**src/rtl/mvau_defn.sv**
```systemverilog
// Shared MVAU definitions: sequencing state and folding-factor helpers,
// used by the input-buffer controller and the weight-memory controller.
package mvau_defn;

    typedef enum logic [0:0] {
        FILL   = 1'b0,
        REPLAY = 1'b1
    } mvau_state_e;

    // Synapse fold: stream words per input vector
    function automatic int calc_sf(input int matrix_w, input int simd);
        return matrix_w / simd;
    endfunction

    // Neuron fold: number of PE row groups
    function automatic int calc_nf(input int matrix_h, input int pe);
        return matrix_h / pe;
    endfunction

    // Counter width that stays at least one bit for a single-value range
    function automatic int cnt_width(input int n);
        return (n > 1) ? $clog2(n) : 1;
    endfunction

endpackage

```
**src/rtl/mvau_wrap_cnt.sv**
```systemverilog
// Modulo-MAX counter: counts 0..MAX-1 on en and wraps back to zero.
module mvau_wrap_cnt
    import mvau_defn::*;
#(
    parameter  int MAX = 4,
    localparam int W   = cnt_width(MAX)
) (
    input  logic         clk,
    input  logic         rst_n,
    input  logic         en,
    output logic [W-1:0] cnt,
    output logic         at_last
);

    localparam logic [W-1:0] LAST = W'(MAX - 1);

    logic [W-1:0] cnt_d;
    logic [W-1:0] cnt_q;

    // Next count: advance on enable, wrap after the last value
    always_comb begin
        cnt_d = cnt_q;
        if (en) begin
            if (cnt_q == LAST) begin
                cnt_d = {W{1'b0}};
            end else begin
                cnt_d = cnt_q + W'(1'b1);
            end
        end else begin
            cnt_d = cnt_q;
        end
    end

    // Count register with synchronous active-low reset
    always_ff @(posedge clk) begin
        if (!rst_n) begin
            cnt_q <= {W{1'b0}};
        end else begin
            cnt_q <= cnt_d;
        end
    end

    assign cnt     = cnt_q;
    assign at_last = (cnt_q == LAST);

endmodule

```
**src/rtl/mvau_inp_buf_ctrl.sv**
```systemverilog
// MVAU input-activation buffer sequencer. The first pass of a vector is
// forwarded from the input stream and written to the buffer; the remaining
// NF-1 passes are replayed from the buffer. All outputs are combinational
// decodes of the registered state so the controller adds no latency.
module mvau_inp_buf_ctrl
    import mvau_defn::*;
#(
    parameter  int MatrixW  = 20,
    parameter  int MatrixH  = 20,
    parameter  int SIMD     = 2,
    parameter  int PE       = 2,
    localparam int SF       = calc_sf(MatrixW, SIMD),
    localparam int NF       = calc_nf(MatrixH, PE),
    localparam int BUF_ADDR = $clog2(SF),
    localparam int NF_W     = cnt_width(NF)
) (
    input  logic                clk,
    input  logic                rst_n,
    input  logic                in_v,
    output logic                in_rdy,
    input  logic                out_rdy,
    output logic                out_v,
    output logic                write_en,
    output logic                read_en,
    output logic [BUF_ADDR-1:0] addr,
    output logic                sf_first,
    output logic                sf_last,
    output logic [NF_W-1:0]     nf_idx,
    output logic                vec_done
);

    localparam bit MULTI_NF = (NF > 1);

    mvau_state_e         state_q;
    mvau_state_e         state_d;
    logic                xfer_s;
    logic [BUF_ADDR-1:0] sf_cnt_s;
    logic                sf_last_s;
    logic [NF_W-1:0]     nf_cnt_s;
    logic                nf_last_s;

    // Word position within the vector; advances on every transfer
    mvau_wrap_cnt #(.MAX(SF)) u_sf_cnt (
        .clk     (clk),
        .rst_n   (rst_n),
        .en      (xfer_s),
        .cnt     (sf_cnt_s),
        .at_last (sf_last_s)
    );

    // Row-group index; advances when the last word of a pass transfers
    mvau_wrap_cnt #(.MAX(NF)) u_nf_cnt (
        .clk     (clk),
        .rst_n   (rst_n),
        .en      (xfer_s && sf_last_s),
        .cnt     (nf_cnt_s),
        .at_last (nf_last_s)
    );

    // State register; reset discards any partially filled vector
    always_ff @(posedge clk) begin
        if (!rst_n) begin
            state_q <= FILL;
        end else begin
            state_q <= state_d;
        end
    end

    // Next state: leave FILL after the last stored word, return after the last replay
    always_comb begin
        state_d = state_q;
        case (state_q)
            FILL: begin
                if (xfer_s && sf_last_s && MULTI_NF) begin
                    state_d = REPLAY;
                end else begin
                    state_d = FILL;
                end
            end
            REPLAY: begin
                if (xfer_s && sf_last_s && nf_last_s) begin
                    state_d = FILL;
                end else begin
                    state_d = REPLAY;
                end
            end
            default: state_d = FILL;
        endcase
    end

    // Handshake and buffer-port decode; write only when the word is also forwarded
    always_comb begin
        in_rdy   = 1'b0;
        out_v    = 1'b0;
        write_en = 1'b0;
        read_en  = 1'b0;
        case (state_q)
            FILL: begin
                in_rdy   = out_rdy;
                out_v    = in_v;
                write_en = in_v && out_rdy;
                read_en  = 1'b0;
            end
            REPLAY: begin
                in_rdy   = 1'b0;
                out_v    = 1'b1;
                write_en = 1'b0;
                read_en  = 1'b1;
            end
            default: begin
                in_rdy   = 1'b0;
                out_v    = 1'b0;
                write_en = 1'b0;
                read_en  = 1'b0;
            end
        endcase
    end

    assign xfer_s   = out_v && out_rdy;
    assign addr     = sf_cnt_s;
    assign sf_first = (sf_cnt_s == {BUF_ADDR{1'b0}});
    assign sf_last  = sf_last_s;
    assign nf_idx   = nf_cnt_s;
    assign vec_done = xfer_s && sf_last_s && nf_last_s;

endmodule

```
**config.mk**
```make
export PLATFORM = asap7
export DESIGN_NAME = mvau_inp_buf_ctrl
export DESIGN_NICKNAME = d
export VERILOG_FILES = /design/src/rtl/mvau_defn.sv /design/src/rtl/mvau_wrap_cnt.sv /design/src/rtl/mvau_inp_buf_ctrl.sv
export SDC_FILE = /design/constraint.sdc
export NUM_CORES = 1
export LEC_CHECK = 0
export BUFFER_PORTS_ARGS = -buffer_cell BUFx4_ASAP7_75t_R
export CAP_MARGIN = 20
export CORE_UTILIZATION = 50
export CORNER = WC
export DETAILED_ROUTE_END_ITERATION = 10
export PLACE_DENSITY = 0.85
export SYNTH_ARGS = -nofsm -noshare
export SYNTH_HDL_FRONTEND = slang
export SYNTH_SLANG_ARGS = --single-unit
```
**constraint.sdc**
```tcl
# times in ps, capacitances in fF
create_clock -name clk -period 450 [get_ports clk]
set_input_delay 22.5 -clock clk [delete_from_list [all_inputs] [get_ports clk]]
set_output_delay 22.5 -clock clk [all_outputs]
set_load 1 [all_outputs]
```
**asap7_excerpts/config.mk**
```make
# Excerpt of asap7/config.mk
# The design's config.mk overrides what is set with ?=.
export DONT_USE_CELLS          = *x1p*_ASAP7* *xp*_ASAP7*
export DONT_USE_CELLS          += SDF* ICG*
export IO_PLACER_H             ?= M4
export IO_PLACER_V             ?= M5
export PLACE_DENSITY ?= 0.60
export MIN_ROUTING_LAYER       ?= M2
export MIN_CLK_ROUTING_LAYER   ?= M4
export MAX_ROUTING_LAYER       ?= M7
```
**asap7_excerpts/tech.lef**
```lef
# Excerpt of asap7/lef/asap7_tech_1x_201209.lef
LAYER M2
  TYPE ROUTING ;
  DIRECTION HORIZONTAL ;
  WIDTH 0.018 ;
  PITCH 0.045 0.036 ;
END M2
LAYER M3
  TYPE ROUTING ;
  DIRECTION VERTICAL ;
  PITCH 0.036 ;
  WIDTH 0.018 ;
END M3
LAYER M4
  TYPE ROUTING ;
  DIRECTION HORIZONTAL ;
  PITCH 0.048 ;
  WIDTH 0.024 ;
END M4
LAYER M5
  TYPE ROUTING ;
  DIRECTION VERTICAL ;
  PITCH 0.048 ;
  WIDTH 0.024 ;
END M5
LAYER M6
  TYPE ROUTING ;
  DIRECTION HORIZONTAL ;
  PITCH 0.064 ;
  WIDTH 0.032 ;
END M6
LAYER M7
  TYPE ROUTING ;
  DIRECTION VERTICAL ;
  PITCH 0.064 ;
  WIDTH 0.032 ;
  TYPE ROUTING ;
  DIRECTION VERTICAL ;
END M7
# Excerpt of asap7/lef/asap7sc7p5t_28_R_1x_220121a.lef
SITE asap7sc7p5t
  CLASS CORE ;
  SIZE 0.054 BY 0.270 ;
END asap7sc7p5t
```
**asap7_excerpts/setRC.tcl**
```tcl
# Excerpt of asap7/setRC.tcl
# kohm/um and fF/um, for estimates until the routed wires are extracted.
set_layer_rc -layer M2 -resistance 4.62311E-02 -capacitance 1.84542E-01
set_layer_rc -layer M3 -resistance 3.63251E-02 -capacitance 1.53955E-01
set_layer_rc -layer M4 -resistance 2.03083E-02 -capacitance 1.89434E-01
set_layer_rc -layer M5 -resistance 1.93005E-02 -capacitance 1.71593E-01
set_layer_rc -layer M6 -resistance 1.18619E-02 -capacitance 1.76146E-01
set_layer_rc -layer M7 -resistance 1.25311E-02 -capacitance 1.47030E-01
set_wire_rc -signal -resistance 3.23151E-02 -capacitance 1.73323E-01
set_wire_rc -clock -resistance 5.13971E-02 -capacitance 1.44549E-01
```
**asap7_excerpts/cells.lib**
```liberty
/* An excerpt, not the whole library; the values are those that the flow read. It holds, for a
   selection of cell families, the type with the most total area after synthesis of run 1. Some
   cells of the worst setup path after layout of run 1 are included. Some of that path's arcs have
   their delay table, with only the index points near the path's slews and loads. Further tables are
   examples, with their first few index points only. Units and nominal conditions, the same in each
   file, are given once. Everything else is left out. */
/* asap7/lib/NLDM/asap7sc7p5t_INVBUF_RVT_SS_nldm_220122.lib.gz */
library (asap7sc7p5t_INVBUF_RVT_SS_nldm_211120) {
  delay_model : table_lookup;
  capacitive_load_unit (1,ff);
  leakage_power_unit : "1pW";
  time_unit : "1ps";
  voltage_unit : "1V";
  input_threshold_pct_fall : 50;
  input_threshold_pct_rise : 50;
  nom_temperature : 100;
  nom_voltage : 0.63;
  output_threshold_pct_fall : 50;
  output_threshold_pct_rise : 50;
  slew_lower_threshold_pct_fall : 10;
  slew_lower_threshold_pct_rise : 10;
  slew_upper_threshold_pct_fall : 90;
  slew_upper_threshold_pct_rise : 90;
  operating_conditions (PVT_0P63V_100C) {
    process : 1;
    temperature : 100;
    voltage : 0.63;
  }
  lu_table_template (delay_template_7x7_x1) {
    variable_1 : input_net_transition;
    variable_2 : total_output_net_capacitance;
  }
  cell (BUFx4_ASAP7_75t_R) {
    area : 0.10206;
    pin (Y) {
      direction : output;
      function : "A";
      timing () {
        related_pin : "A";
        timing_sense : positive_unate;
        timing_type : combinational;
        cell_rise (delay_template_7x7_x1) {
          index_1 ("20, 40, 80");
          index_2 ("2.88, 5.76");
          values ( \
            "38.878, 44.8562", \
            "46.5593, 52.5005", \
            "59.8078, 65.8752" \
          );
        }
      }
    }
    pin (A) {
      direction : input;
      capacitance : 0.511385;
      rise_capacitance : 0.511385;
      fall_capacitance : 0.510635;
    }
  }
  cell (INVx2_ASAP7_75t_R) {
    area : 0.05832;
    pin (Y) {
      direction : output;
      function : "!A";
      timing () {
        related_pin : "A";
        timing_sense : negative_unate;
        timing_type : combinational;
        cell_fall (delay_template_7x7_x1) {
          index_1 ("20, 40, 80, 160");
          index_2 ("1.44, 2.88, 5.76");
          values ( \
            "12.669, 16.7959, 23.8112", \
            "17.0873, 22.8326, 31.5101", \
            "23.0666, 31.2309, 43.3065", \
            "31.041, 42.288, 59.2652" \
          );
        }
      }
    }
    pin (A) {
      direction : input;
      capacitance : 1.10936;
      rise_capacitance : 1.10936;
      fall_capacitance : 1.10765;
    }
  }
  cell (INVx6_ASAP7_75t_R) {
    area : 0.11664;
    pin (Y) {
      direction : output;
      function : "!A";
      timing () {
        related_pin : "A";
        timing_sense : negative_unate;
        timing_type : combinational;
        cell_rise (delay_template_7x7_x1) {
          index_1 ("20, 40, 80");
          index_2 ("5.76, 11.52");
          values ( \
            "16.4209, 22.6516", \
            "21.8845, 30.0343", \
            "28.8694, 40.3867" \
          );
        }
      }
    }
    pin (A) {
      direction : input;
      capacitance : 3.23191;
      rise_capacitance : 3.23191;
      fall_capacitance : 3.22813;
    }
  }
}
/* asap7/lib/NLDM/asap7sc7p5t_OA_RVT_SS_nldm_211120.lib.gz */
library (asap7sc7p5t_OA_RVT_SS_nldm_211120) {
  cell (OA21x2_ASAP7_75t_R) {
    area : 0.10206;
    leakage_power () {
      value : 2495.68;
    }
    pin (Y) {
      direction : output;
      function : "(A1 * B) + (A2 * B)";
    }
    pin (A1) {
      direction : input;
      capacitance : 0.513005;
      rise_capacitance : 0.508331;
      fall_capacitance : 0.513005;
    }
    pin (A2) {
      direction : input;
      capacitance : 0.542924;
      rise_capacitance : 0.542924;
      fall_capacitance : 0.542145;
    }
    pin (B) {
      direction : input;
      capacitance : 0.531608;
      rise_capacitance : 0.531608;
      fall_capacitance : 0.525547;
    }
  }
}
/* asap7/lib/NLDM/asap7sc7p5t_SEQ_RVT_SS_nldm_220123.lib */
library (asap7sc7p5t_SEQ_RVT_SS_nldm_220123) {
  lu_table_template (delay_template_7x7) {
    variable_1 : input_net_transition;
    variable_2 : total_output_net_capacitance;
  }
  power_lut_template (passive_power_template_7x1) {
    variable_1 : input_transition_time;
  }
  cell (DFFHQNx1_ASAP7_75t_R) {
    area : 0.2916;
    leakage_power () {
      value : 3148.24;
    }
    pin (QN) {
      direction : output;
      function : "IQN";
      timing () {
        related_pin : "CLK";
        timing_sense : non_unate;
        timing_type : rising_edge;
        cell_rise (delay_template_7x7) {
          index_1 ("20, 40");
          index_2 ("2.88, 5.76");
          values ( \
            "94.5251, 115.641", \
            "101.323, 122.435" \
          );
        }
      }
    }
    pin (CLK) {
      direction : input;
      capacitance : 0.446638;
      rise_capacitance : 0.446567;
      fall_capacitance : 0.446638;
      internal_power () {
        when : "(!D * !QN)";
        fall_power (passive_power_template_7x1) {
          index_1 ("5, 10, 20");
          values ( \
            "0.451302, 0.449199, 0.445102" \
          );
        }
      }
    }
    pin (D) {
      direction : input;
      capacitance : 0.524726;
      rise_capacitance : 0.524726;
      fall_capacitance : 0.518657;
    }
    ff (IQN,IQNN) {
      clocked_on : "CLK";
      next_state : "!D";
    }
  }
}
/* asap7/lib/NLDM/asap7sc7p5t_SIMPLE_RVT_SS_nldm_211120.lib.gz */
library (asap7sc7p5t_SIMPLE_RVT_SS_nldm_211120) {
  lu_table_template (delay_template_7x7_x1) {
    variable_1 : input_net_transition;
    variable_2 : total_output_net_capacitance;
  }
  cell (AND4x1_ASAP7_75t_R) {
    area : 0.10206;
    leakage_power () {
      value : 1383.4;
    }
    pin (Y) {
      direction : output;
      function : "(A * B * C * D)";
    }
    pin (A) {
      direction : input;
      capacitance : 0.553061;
      rise_capacitance : 0.552403;
      fall_capacitance : 0.553061;
    }
    pin (B) {
      direction : input;
      capacitance : 0.510941;
      rise_capacitance : 0.510941;
      fall_capacitance : 0.502132;
    }
    pin (C) {
      direction : input;
      capacitance : 0.507309;
      rise_capacitance : 0.507309;
      fall_capacitance : 0.496968;
    }
    pin (D) {
      direction : input;
      capacitance : 0.526481;
      rise_capacitance : 0.526481;
      fall_capacitance : 0.514802;
    }
  }
  cell (AND5x2_ASAP7_75t_R) {
    area : 0.2916;
    pin (Y) {
      direction : output;
      function : "(A * B * C * D * E)";
      timing () {
        related_pin : "D";
        timing_sense : positive_unate;
        timing_type : combinational;
        cell_rise (delay_template_7x7_x1) {
          index_1 ("10, 20, 40");
          index_2 ("5.76, 11.52");
          values ( \
            "74.4404, 95.133", \
            "77.0721, 97.7209", \
            "81.3742, 102.07" \
          );
        }
      }
    }
    pin (A) {
      direction : input;
      capacitance : 0.930814;
      rise_capacitance : 0.92823;
      fall_capacitance : 0.930814;
    }
    pin (B) {
      direction : input;
      capacitance : 0.885103;
      rise_capacitance : 0.885103;
      fall_capacitance : 0.854227;
    }
    pin (C) {
      direction : input;
      capacitance : 0.912315;
      rise_capacitance : 0.912315;
      fall_capacitance : 0.880803;
    }
    pin (D) {
      direction : input;
      capacitance : 0.881985;
      rise_capacitance : 0.881985;
      fall_capacitance : 0.84316;
    }
    pin (E) {
      direction : input;
      capacitance : 0.86807;
      rise_capacitance : 0.86807;
      fall_capacitance : 0.830195;
    }
  }
  cell (NAND2x1_ASAP7_75t_R) {
    area : 0.08748;
    leakage_power () {
      value : 1019.9;
    }
    pin (Y) {
      direction : output;
      function : "(!A) + (!B)";
    }
    pin (A) {
      direction : input;
      capacitance : 0.924899;
      rise_capacitance : 0.924899;
      fall_capacitance : 0.89242;
    }
    pin (B) {
      direction : input;
      capacitance : 0.924444;
      rise_capacitance : 0.924352;
      fall_capacitance : 0.924444;
    }
  }
  cell (OR4x1_ASAP7_75t_R) {
    area : 0.10206;
    leakage_power () {
      value : 1032.95;
    }
    pin (Y) {
      direction : output;
      function : "(A) + (B) + (C) + (D)";
    }
    pin (A) {
      direction : input;
      capacitance : 0.553988;
      rise_capacitance : 0.553988;
      fall_capacitance : 0.55117;
    }
    pin (B) {
      direction : input;
      capacitance : 0.50988;
      rise_capacitance : 0.503481;
      fall_capacitance : 0.50988;
    }
    pin (C) {
      direction : input;
      capacitance : 0.505853;
      rise_capacitance : 0.497947;
      fall_capacitance : 0.505853;
    }
    pin (D) {
      direction : input;
      capacitance : 0.524946;
      rise_capacitance : 0.515291;
      fall_capacitance : 0.524946;
    }
  }
  cell (OR4x2_ASAP7_75t_R) {
    area : 0.11664;
    pin (Y) {
      direction : output;
      function : "(A) + (B) + (C) + (D)";
      timing () {
        related_pin : "D";
        timing_sense : positive_unate;
        timing_type : combinational;
        cell_fall (delay_template_7x7_x1) {
          index_1 ("10, 20, 40");
          index_2 ("2.88, 5.76");
          values ( \
            "78.9648, 90.3774", \
            "80.8113, 92.2387", \
            "83.9316, 95.3649" \
          );
        }
      }
    }
    pin (A) {
      direction : input;
      capacitance : 0.552405;
      rise_capacitance : 0.552405;
      fall_capacitance : 0.549539;
    }
    pin (B) {
      direction : input;
      capacitance : 0.507768;
      rise_capacitance : 0.502004;
      fall_capacitance : 0.507768;
    }
    pin (C) {
      direction : input;
      capacitance : 0.505396;
      rise_capacitance : 0.498599;
      fall_capacitance : 0.505396;
    }
    pin (D) {
      direction : input;
      capacitance : 0.523285;
      rise_capacitance : 0.51394;
      fall_capacitance : 0.523285;
    }
  }
}
```
# Use of the excerpt's cells after synthesis of run 1

Instances and area:

| cell                          | number | total area (um^2) |
|---|---|---|
| DFFHQNx1                      | 9      | 2.624 |
| AND4x1                        | 7      | 0.714 |
| OA21x2                        | 4      | 0.408 |
| NAND2x1                       | 4      | 0.350 |
| OR4x1                         | 3      | 0.306 |
| AND5x2                        | 1      | 0.292 |
| INVx2                         | 3      | 0.175 |
| INVx6                         | 1      | 0.117 |
| OR4x2                         | 1      | 0.117 |
| types not in the excerpt (15) | 34     | 3.076 |
| total                         | 67     | 8.179 |

# Worst setup path after layout of run 1, arc by arc

Loads are pin plus wire capacitance. Wire resistance can move a delay away from a plain table lookup.

Path kind: register -> output
Launch clock arrival: 59.0 ps

Arc by arc:

| cell     | arc       | edges        | wire delay to the input (ps) | slew at the input (ps) | load capacitance (fF) | cell delay (ps) |
|---|---|---|---|---|---|---|
| DFFHQNx1 | CLK -> QN | rise -> rise | 0.0                          | 31.1                   | 3.13                  | 100.1 |
| INVx2    | A -> Y    | rise -> fall | 0.2                          | 62.9                   | 1.72                  | 21.9 |
| OR4x2    | D -> Y    | fall -> fall | 0.1                          | 23.3                   | 5.11                  | 89.9 |
| INVx6    | A -> Y    | fall -> rise | 0.4                          | 49.1                   | 7.69                  | 26.3 |
| AND5x2   | D -> Y    | rise -> rise | 0.4                          | 32.4                   | 1.71                  | 65.2 |
| BUFx4    | A -> Y    | rise -> rise | 0.1                          | 28.1                   | 1.17                  | 38.4 |

Arrival time: 402.0 ps
Required time: 427.5 ps
Setup slack: 25.5 ps

==> summary.txt, run 1 <==
Routing
  • Final ANT Viol Nets: 0
  • Routed vias: 688
  • Wire per inst: 1.46 um
  • M4 wire length: 18 um
  • Via density: 6.04
  • Routed M3 length: 70 um
  • Pre-Repair DR Iteration Count: 2
  • M2 wire length: 66 um
  • DR iter-0 viols: 18
  • # DRC: 0
  • Drt total wl: 166 um
  • DR top layer: M5

Yosys
  • Top cell type's share of synthesized area: 32.1%
  • Async SR Flop Fraction: 0%
  • Avg Cell Area, Syn: 0.122 um^2
  • Seq/Total Area, Yosys: 32.1%
  • Cells after Synth: 67
  • Netlist area before placement: 8.18 um^2
  • YS warnings: 1
  • Register bit total from synthesis: 9
  • Synth area leader: DFFHQNx1
  • Main synth FF type: DFFHQNx1
  • Largest cells by area after synthesis: DFFHQNx1, AND4x1, AND3x1
  • Yosys cell types: 24
  • Syn nets: 71

Place
  • PortBufs: 18
  • Dpl hpwl: 121 um
  • GPL Wtd Cong: 0.497
  • Post-Place Setup Slack: 79.5 ps
  • Dpl cells: 109

Timing
  • Relative slew margins: 71.8%
  • Fmax: 2360 MHz
  • Final setup TNS: 0 ps
  • Clk_skew: 3.92 ps
  • Count of pins over their slew limit: 0
  • Worst-Margin Slew: 90.4 ps
  • Final worst slack: 25.5 ps
  • Final setup violation count: 0
  • Final Cycle Share: 94.3%
  • Fin crit period: 425 ps
  • Final hold vios: 0
  • RSZ-0062 raised after global routing: false

Power and ir drop
  • Peak supply drop: 1.93 mV
  • Psw: 0.00973 mW
  • P_int: 0.0345 mW
  • Combinational Power Share: 11.9%
  • Clock Power Share: 44.6%
  • Sw Ratio: 21.9%
  • P per Cell Area: 4020 nW/um^2
  • Flop pwr share: 43.5%
  • LEAKAGE: 177 nW

Clock tree
  • Root buf cell: BUFx2
  • Worst-path clk slew: 31 ps
  • CTS buffer count: 3
  • Clock sinks: 9
  • CTS H-tree depth: 1
  • CTS tree: done
  • Worst skew pair latency: 59 ps
  • Max Buffers Root-to-Sink: 2
  • Hold_buf cts: 0

Worst hold path
  • Hold Startpoint: rst_n
  • Worst hold endpoint: u_sf_cnt.cnt[1]
  • Hold depth: 2
  • HP Class: in -> reg

Floorplanning
  • Initial Util: 54.1%
  • Core Area: 15.1 um^2
  • # IOs: 19
  • Die area: 36.5 um^2
  • # rows: 14
  • Chip height: 6.04 um
  • Die W: 6.04 um

GRT
  • Total gr overflow: 0
  • Largest net degree at the start of global routing: 16
  • Global-route wire length before repair: 269 um
  • GRT Total Usage: 6.10%
  • Vias in the first global route: 613

Critical path
  • Reg2reg setup slack: 108 ps
  • Crit path max fanout: 9
  • Reg2reg path depth: 5
  • Reg2reg start: u_sf_cnt.cnt[2]
  • Setup Crit Path Kind: reg -> out
  • Crit. End Element: primary output
  • CP Launch Type: flip-flop
  • Critical R2R Capture: u_nf_cnt.cnt[2]
  • Worst EP required: 428 ps
  • Critical Path AT: 402 ps

Cells and area
  • Area Overhead vs Synth: 34.9%
  • Share of cells above drive strength 1: 50.0%
  • # diodes: 0
  • # nets final: 91
  • Cell Count, Final, Fillers Out: 114
  • Fillers: 84
  • Core Util, Final: 73.1%

Status
  • Status: complete, no violations

Flow run
  • Max-cap violations: 0
-- layout make-up --
cell class                 count  area (um^2)  share of cell area, %
multi-input combinational     43         4.62                   41.9
sequential                     9         2.62                   23.8
timing repair buffer          19         1.91                   17.3
tap                           28        0.816                   7.40
inverter                      11        0.642                   5.81
clock buffer                   4        0.423                   3.83
-- power by group through the flow --
stage / Clock (mW) / Combinational [mW] / Sequential (mW)
CTS: 0.0201 / 0.00517 / 0.0194
floorplan: 0 / 0.00278 / 0.0200
finish: 0.0198 / 0.00528 / 0.0193
detailed placement: 0 / 0.00514 / 0.0201
global placement: 0 / 0.00514 / 0.0201
global route: 0.0207 / 0.00553 / 0.0193
-- cells by family (layout without fill, tap and decap cells) --
kind of cell / after synthesis / after routing / share of synthesized area, %
flops: 9 / 9 / 32.1
xor+xnor: 1 / 1 / 1.96
buf+inv: 15 / 34 / 11.4
simple gates: 28 / 28 / 34.9
compound gates: 14 / 14 / 19.6
-- synth_stat cells, types with 2 or more instances --
| master | instances |
|---|---|
| OA21x2 | 4 |
| AND3x1 | 5 |
| INVx1 | 6 |
| INVx2 | 3 |
| DFFHQNx1 | 9 |
| BUFx2 | 4 |
| OA211x2 | 3 |
| NAND2x1 | 4 |
| AND4x1 | 7 |
| AND2x2 | 4 |
| AO21x1 | 2 |
| OR4x1 | 3 |
| AOI21x1 | 2 |
-- repair_timing --
item,4_1_cts,5_1_grt
gates resized for setup,0,0
setup endpoints to repair,0,1
setup buffers,0,1
-- per-stage QoR --
step                      area, um^2  total power, mW  hold WS [ps]
after global placement          10.5           0.0252          86.4
final                           11.0           0.0444          19.1
after global routing            11.0           0.0455          16.4
after CTS                       11.0           0.0447          16.1
after detailed placement        10.5           0.0252          86.4
after floorplan                 8.18           0.0228          60.6
-- worst max-delay path: stages (launching register included) --
cell      delay, ps
DFFHQNx1        100
INVx2            22
OR4x2            90
INVx6            26
AND5x2           65
BUFx4            38
-- how the worst max path moves through the flow --
stage / start / slack, ps / to
6_report: u_sf_cnt.cnt[2] / 25 / vec_done
5_1_grt: u_sf_cnt.cnt[2] / 13 / vec_done
4_1_cts: u_sf_cnt.cnt[1] / 7 / vec_done
3_5_place_dp: u_sf_cnt.cnt[1] / 79 / vec_done
3_3_place_gp: u_sf_cnt.cnt[1] / 83 / vec_done
2_1_floorplan: u_sf_cnt.cnt[1] / 96 / u_nf_cnt.cnt[2]
-- registers in the layout (all words and copies together), names as in the netlist --
signal        flops
u_nf_cnt.cnt      4
state_q           1
u_sf_cnt.cnt      4
-- layout by cell type (no fill, tap or decap), drive strengths merged, types with 2 or more instances in the layout --
master,count
AND2,4
AND3,5
AND4,7
AND5,2
AO21,2
AOI21,2
BUF,23
DFFHQN,9
INV,11
NAND2,4
OA21,4
OA211,3
OR4,4
-- per-layer routing --
layer,vias up,GRT usage [%]
M7,-,0
M1,275,-
M2,353,13.1
M5,0,3.56
M6,0,0
M3,47,9.87
M4,13,3.82
Power figures use the tool's default switching activity.
==> run 2: changes to the inputs <==
PLACE_DENSITY = 0.83   (was 0.85)
==> run 2 against run 1 <==
Against the previous run:
- die area is the same
- power shrank 14%
- clock skew shrank 0.57 ps
- first-iteration DRC count grew 110%
- setup slack gained 5.7 ps
- largest power group is now registers
- utilization shrank 0.87 points
- critical endpoint unchanged
- count of clock-buffer cells in the layout is the same
- register-to-register slack is essentially flat
- combinational power shrank 0.9%
==> summary.txt, run 2 (same netlist as run 1, synthesis figures left out) <==
Routing
  • Wire per inst: 1.39 um (-4.8%)
  • Pre-Repair DR Iteration Count: 2 (unchanged)
  • Via density: 5.84 (-3.2%)
  • DR iter-0 viols: 38 (+20)
  • Final ANT Viol Nets: 0 (unchanged)
  • Drt total wl: 158 um (-4.8%)
  • # DRC: 0 (unchanged)
  • Routed vias: 666 (-3.2%)

Critical path
  • CP Launch Type: flip-flop
  • Critical Path AT: 396 ps (-6 ps)
  • Crit path max fanout: 9 (unchanged)
  • Startpoint of the worst setup timing path: u_sf_cnt.cnt[1]
  • Reg2reg path depth: 5 (unchanged)
  • Crit-path cells: INVx4 -> OR4x2 -> INVx6 -> AND5x2 -> BUFx4
  • Reg2reg setup slack: 109 ps (about the same)
  • Crit. End Element: primary output
  • Worst EP required: 428 ps (about the same)
  • Critical R2R Capture: u_nf_cnt.cnt[2]
  • Critical path's largest stage delay: 98 ps (-2 ps)
  • Setup Crit Path Kind: reg -> out
  • Reg2reg start: u_sf_cnt.cnt[1]
  • Critical path's slowest cell: DFFHQNx1

Clock tree
  • CTS tree: done
  • Max Buffers Root-to-Sink: 2 (unchanged)
  • Root buf cell: BUFx2
  • CTS H-tree depth: 1 (unchanged)
  • Worst skew pair latency: 57 ps (-2 ps)
  • Worst-path clk slew: 29 ps (-2 ps)
  • CTS buffer count: 3 (unchanged)
  • Clock sinks: 9 (unchanged)
  • Hold_buf cts: 0 (unchanged)

Timing
  • WHS: 20.8 ps (+1.67 ps)
  • Clk_skew: 3.34 ps (-0.575 ps)
  • Final hold vios: 0 (unchanged)
  • Fmax: 2390 MHz (+1.4%)
  • RSZ-0062 raised after global routing: false
  • Worst-Margin Slew: 89.2 ps (-1.13 ps)
  • Final Cycle Share: 93.1% (-1.3 points)
  • Final setup violation count: 0 (unchanged)
  • Final setup TNS: 0 ps (unchanged)
  • Relative slew margins: 72.1% (+0.35 points)
  • Fin crit period: 419 ps (-5.68 ps)
  • Count of pins over their slew limit: 0 (unchanged)

Floorplanning
  • Chip height: 6.04 um (unchanged)
  • Die area: 36.5 um^2 (unchanged)
  • # rows: 14 (unchanged)
  • Initial Util: 54.1% (unchanged)
  • Core Area: 15.1 um^2 (unchanged)
  • Die W: 6.04 um (unchanged)
  • # IOs: 19 (unchanged)

Place
  • PortBufs: 18 (unchanged)
  • Placement-stage cell area: 10.5 um^2 (unchanged)
  • Dpl cells: 109 (unchanged)
  • GPL Wtd Cong: 0.492 (-1.0%)
  • Dpl hpwl: 118 um (-2.2%)

GRT
  • Global-route wire length before repair: 271 um (+0.74%)
  • Total gr overflow: 0 (unchanged)
  • Largest net degree at the start of global routing: 16 (unchanged)
  • GRT Total Usage: 5.94% (-0.17 points)
  • Vias in the first global route: 628 (+2.4%)

Power and ir drop
  • P_int: 0.0289 mW (-16%)
  • Combinational Power Share: 13.7% (+1.8 points)
  • Flop pwr share: 50.6% (+7.1 points)
  • Sw Ratio: 23.8% (+1.9 points)
  • LEAKAGE: 174 nW (-1.9%)
  • P per Cell Area: 3500 nW/um^2 (-13%)
  • Psw: 0.00911 mW (-6.4%)
  • Clock Power Share: 35.7% (-8.9 points)
  • Peak supply drop: 1.01 mV (-48%)

Worst hold path
  • Hold Startpoint: rst_n
  • HP Class: in -> reg
  • Hold depth: 2 (unchanged)
  • Worst hold endpoint: u_nf_cnt.cnt[1]

Cells and area
  • Share of cells above drive strength 1: 50.0% (unchanged)
  • Area Overhead vs Synth: 33.3%
  • # diodes: 0 (unchanged)
  • Most common cell after layout, fill and taps aside: BUFx4
  • Post-Layout Inst Area: 10.9 um^2 (-1.2%)
  • Cell Count, Final, Fillers Out: 114 (unchanged)
  • Commonest cells after routing, fill and taps aside: BUFx4, DFFHQNx1, AND4x1, INVx1
  • Fillers: 78 (-7.1%)
  • # nets final: 91 (unchanged)

Flow run
  • Max-cap violations: 0 (unchanged)

Status
  • Status: complete, no violations
[run 2: what timing repair did]
action / in CTS / in global routing
setup buffers: 0 / 1
setup endpoints to repair: 0 / 1
gates resized for setup: 0 / 0
[run 2: power by group through the flow]
stage | Sequential [mW] | Combinational (mW) | Clock (mW)
floorplan | 0.0200 | 0.00278 | 0
global placement | 0.0201 | 0.00513 | 0
detailed placement | 0.0201 | 0.00513 | 0
CTS | 0.0194 | 0.00516 | 0.0138
global route | 0.0193 | 0.00553 | 0.0146
finish | 0.0193 | 0.00523 | 0.0137
[run 2: worst max-delay path by stage]
stage                                 end  slack, ps  depth (start not counted)
after global placement           vec_done         83                          5
after detailed placement         vec_done         78                          5
after CTS                        vec_done         10                          5
after floorplan           u_nf_cnt.cnt[2]         96                          5
final                            vec_done         31                          5
after global routing             vec_done         17                          5
[run 2: worst max-delay path, delay by kind of cell, from the launching register on]
family	cells	cell delay, ps
flops	1	98
buf+inv	3	87
simple gates	2	153
[run 2: through the flow]
step	setup WS [ps]	util [%]	total power, mW
detailed placement	78.1	69.8	0.0252
CTS	9.54	71.7	0.0384
floorplan	96.3	-	0.0228
finish	31.2	72.2	0.0382
global placement	83.1	69.8	0.0252
global route	16.8	72.2	0.0394
[run 2: final cells by class]
type	count	area (um^2)	share of cell area (%)
multi-input combinational	43	4.62	42.4
sequential	9	2.62	24.1
timing repair buffer	19	1.91	17.5
tap	28	0.816	7.49
inverter	11	0.642	5.88
clock buffer	4	0.292	2.67
[run 2: metal layers]
| layer | up-vias | wire [um] | global-route usage [%] |
|---|---|---|---|
| M1 | 275 | - | - |
| M4 | 14 | 18 | 2.51 |
| M5 | 0 | 8 | 3.19 |
| M2 | 327 | 61 | 13.4 |
| M3 | 50 | 70 | 10.2 |
| M7 | - | 0 | 0 |
| M6 | 0 | 0 | 0 |
==> run 3: changes to the inputs <==
RECOVER_POWER = 50   (was unset)
==> run 3 against run 2 <==
Against the previous run:
- combinational power barely moved
- power barely moved
- flip-flop and latch count did not move
- clock skew did not move
- final area fell by 0.40%
- fmax fell by 0.75%
- setup slack got worse by 3.2 ps
- utilization fell by 0.29 points
- worst hold slack did not move
- sequential power barely moved
- highest routed layer unchanged
==> summary.txt, run 3 (same netlist as run 1, synthesis figures left out) <==
Cells and area
  • Core Util, Final: 71.9% (-0.29 points)
  • Area Overhead vs Synth: 32.8%
  • Share of cells above drive strength 1: 46.5% (-3.5 points)
  • Most common cell after layout, fill and taps aside: BUFx4
  • Commonest cells after routing, fill and taps aside: BUFx4, INVx1, DFFHQNx1, AND4x1
  • # nets final: 91 (unchanged)
  • # diodes: 0 (unchanged)

Clock tree
  • CTS H-tree depth: 1 (unchanged)
  • Clock sinks: 9 (unchanged)
  • Max Buffers Root-to-Sink: 2 (unchanged)
  • Worst skew pair latency: 57 ps (about the same)
  • Root buf cell: BUFx2
  • Post-CTS Resized: 0 (unchanged)
  • Worst-path clk slew: 29 ps (about the same)
  • CTS tree: done
  • CTS buffer count: 3 (unchanged)

Floorplanning
  • # rows: 14 (unchanged)
  • Core Area: 15.1 um^2 (unchanged)
  • Initial Util: 54.1% (unchanged)
  • # IOs: 19 (unchanged)
  • Chip height: 6.04 um (unchanged)
  • Die W: 6.04 um (unchanged)
  • Die area: 36.5 um^2 (unchanged)

Critical path
  • Crit path max fanout: 9 (unchanged)
  • Reg2reg path depth: 5 (unchanged)
  • Reg2reg start: u_sf_cnt.cnt[2]
  • Worst Setup EP: vec_done
  • CP Launch Type: flip-flop
  • Crit. End Element: primary output
  • Worst EP required: 428 ps (about the same)
  • Critical R2R Capture: u_nf_cnt.cnt[2]
  • Startpoint of the worst setup timing path: u_sf_cnt.cnt[2]
  • Critical Path AT: 399 ps (+3 ps)
  • Critical path's largest stage delay: 93 ps (-5 ps)
  • Setup Crit Path Kind: reg -> out
  • Crit-path cells: INVx1 -> OR4x2 -> INVx6 -> AND5x2 -> BUFx4
  • Reg2reg setup slack: 106 ps (-3 ps)
  • Critical path's slowest cell: DFFHQNx1

Timing
  • Final hold vios: 0 (unchanged)
  • Clk_skew: 3.34 ps (unchanged)
  • Count of pins over their slew limit: 0 (unchanged)
  • Final Cycle Share: 93.8% (+0.70 points)
  • Final setup TNS: 0 ps (unchanged)
  • Relative slew margins: 72.1% (unchanged)
  • RSZ-0062 raised after global routing: false
  • Fin crit period: 422 ps (+3.15 ps)
  • Final setup violation count: 0 (unchanged)
  • WHS: 20.8 ps (unchanged)
  • Worst-Margin Slew: 89.2 ps (unchanged)
  • Fmax: 2370 MHz (-0.75%)

GRT
  • Global-route wire length before repair: 271 um (unchanged)
  • Grt M3 use: 10.2% (unchanged)
  • Largest net degree at the start of global routing: 16 (unchanged)
  • GR peak layer: M2
  • M2 global-route usage: 13.4% (unchanged)
  • GR M4 Demand/Resource: 2.51% (unchanged)
  • GRT Total Usage: 5.94% (unchanged)
  • Total gr overflow: 0 (unchanged)
  • Vias in the first global route: 628 (unchanged)

Routing
  • M2 wire length: 61 um (unchanged)
  • Pre-Repair DR Iteration Count: 2 (unchanged)
  • Final ANT Viol Nets: 0 (unchanged)
  • Routed M3 length: 70 um (unchanged)
  • Routed vias: 666 (unchanged)
  • # DRC: 0 (unchanged)
  • Drt total wl: 158 um (unchanged)
  • M4 wire length: 18 um (unchanged)
  • Via density: 5.84 (unchanged)
  • DR iter-0 viols: 38 (unchanged)
  • Wire per inst: 1.39 um (unchanged)

Worst hold path
  • HP Class: in -> reg

Power and ir drop
  • LEAKAGE: 171 nW (-1.7%)
  • P per Cell Area: 3520 nW/um^2 (+0.39%)
  • Total power: 0.0382 mW (about the same)
  • Peak supply drop: 1.01 mV (about the same)

Flow run
  • Max-cap violations: 0 (unchanged)

Status
  • Status: complete, no violations

Place
  • PortBufs: 18 (unchanged)
  • Dpl hpwl: 118 um (unchanged)
  • GPL Wtd Cong: 0.492 (unchanged)
## run 3: cell count changes in the layout (fill, tap and decap cells not counted)
cell / previous run / this run
INVx1: 6 / 9
INVx2: 3 / 0
## run 3: stage by stage
| stage | cells | area (um^2) | setup slack, ps |
|---|---|---|---|
| floorplan | 67 | 8.18 | 96.3 |
| global placement | 109 | 10.5 | 83.1 |
| detailed placement | 109 | 10.5 | 78.1 |
| CTS | 113 | 10.8 | 9.54 |
| global route | 114 | 10.9 | 12.3 |
| finish | 114 | 10.9 | 28.0 |
## run 3: final cells by class
| cell class | instances | area [um^2] |
|---|---|---|
| multi-input cells | 43 | 4.62 |
| fillers | 79 | 4.24 |
| flip-flops and latches | 9 | 2.62 |
| repair buffers | 19 | 1.91 |
| well taps | 28 | 0.816 |
| inverters | 11 | 0.598 |
| clock buffers | 4 | 0.292 |
## run 3: metal layers
layer  up-vias  part of all wire (%)
M7           -                     0
M6           0                     0
M5           0                   5.1
M4          14                    11
M3          50                    44
M2         327                    39
M1         275                     -
## run 3: timing repair
action,CTS,global route
setup endpoints to repair,0,1
hold buffers,0,0
setup buffers,0,1
## run 3: worst min-delay path by stage
| stage | startpoint | to | slack (ps) | cells past startpoint |
|---|---|---|---|---|
| floorplan | out_rdy | u_nf_cnt.cnt[0] | 61 | 3 |
| global placement | rst_n | u_sf_cnt.cnt[1] | 86 | 2 |
| detailed placement | rst_n | u_sf_cnt.cnt[1] | 86 | 2 |
| CTS | rst_n | u_sf_cnt.cnt[1] | 20 | 2 |
| global route | rst_n | u_nf_cnt.cnt[1] | 20 | 2 |
| finish | rst_n | u_nf_cnt.cnt[1] | 21 | 2 |
## run 3: report_power, final
part / switching (mW) / internal [mW] / total [mW]
Combinational: 0.00216 / 0.00293 / 0.00523
Clock: 0.00666 / 0.00699 / 0.0137
Sequential: 0.000287 / 0.0190 / 0.0193
## run 3: critical path: cells and delay by family (launching register included)
kind | cells | cell delay (ps)
simple gates | 2 | 157
buf+inv | 3 | 92
flops | 1 | 93
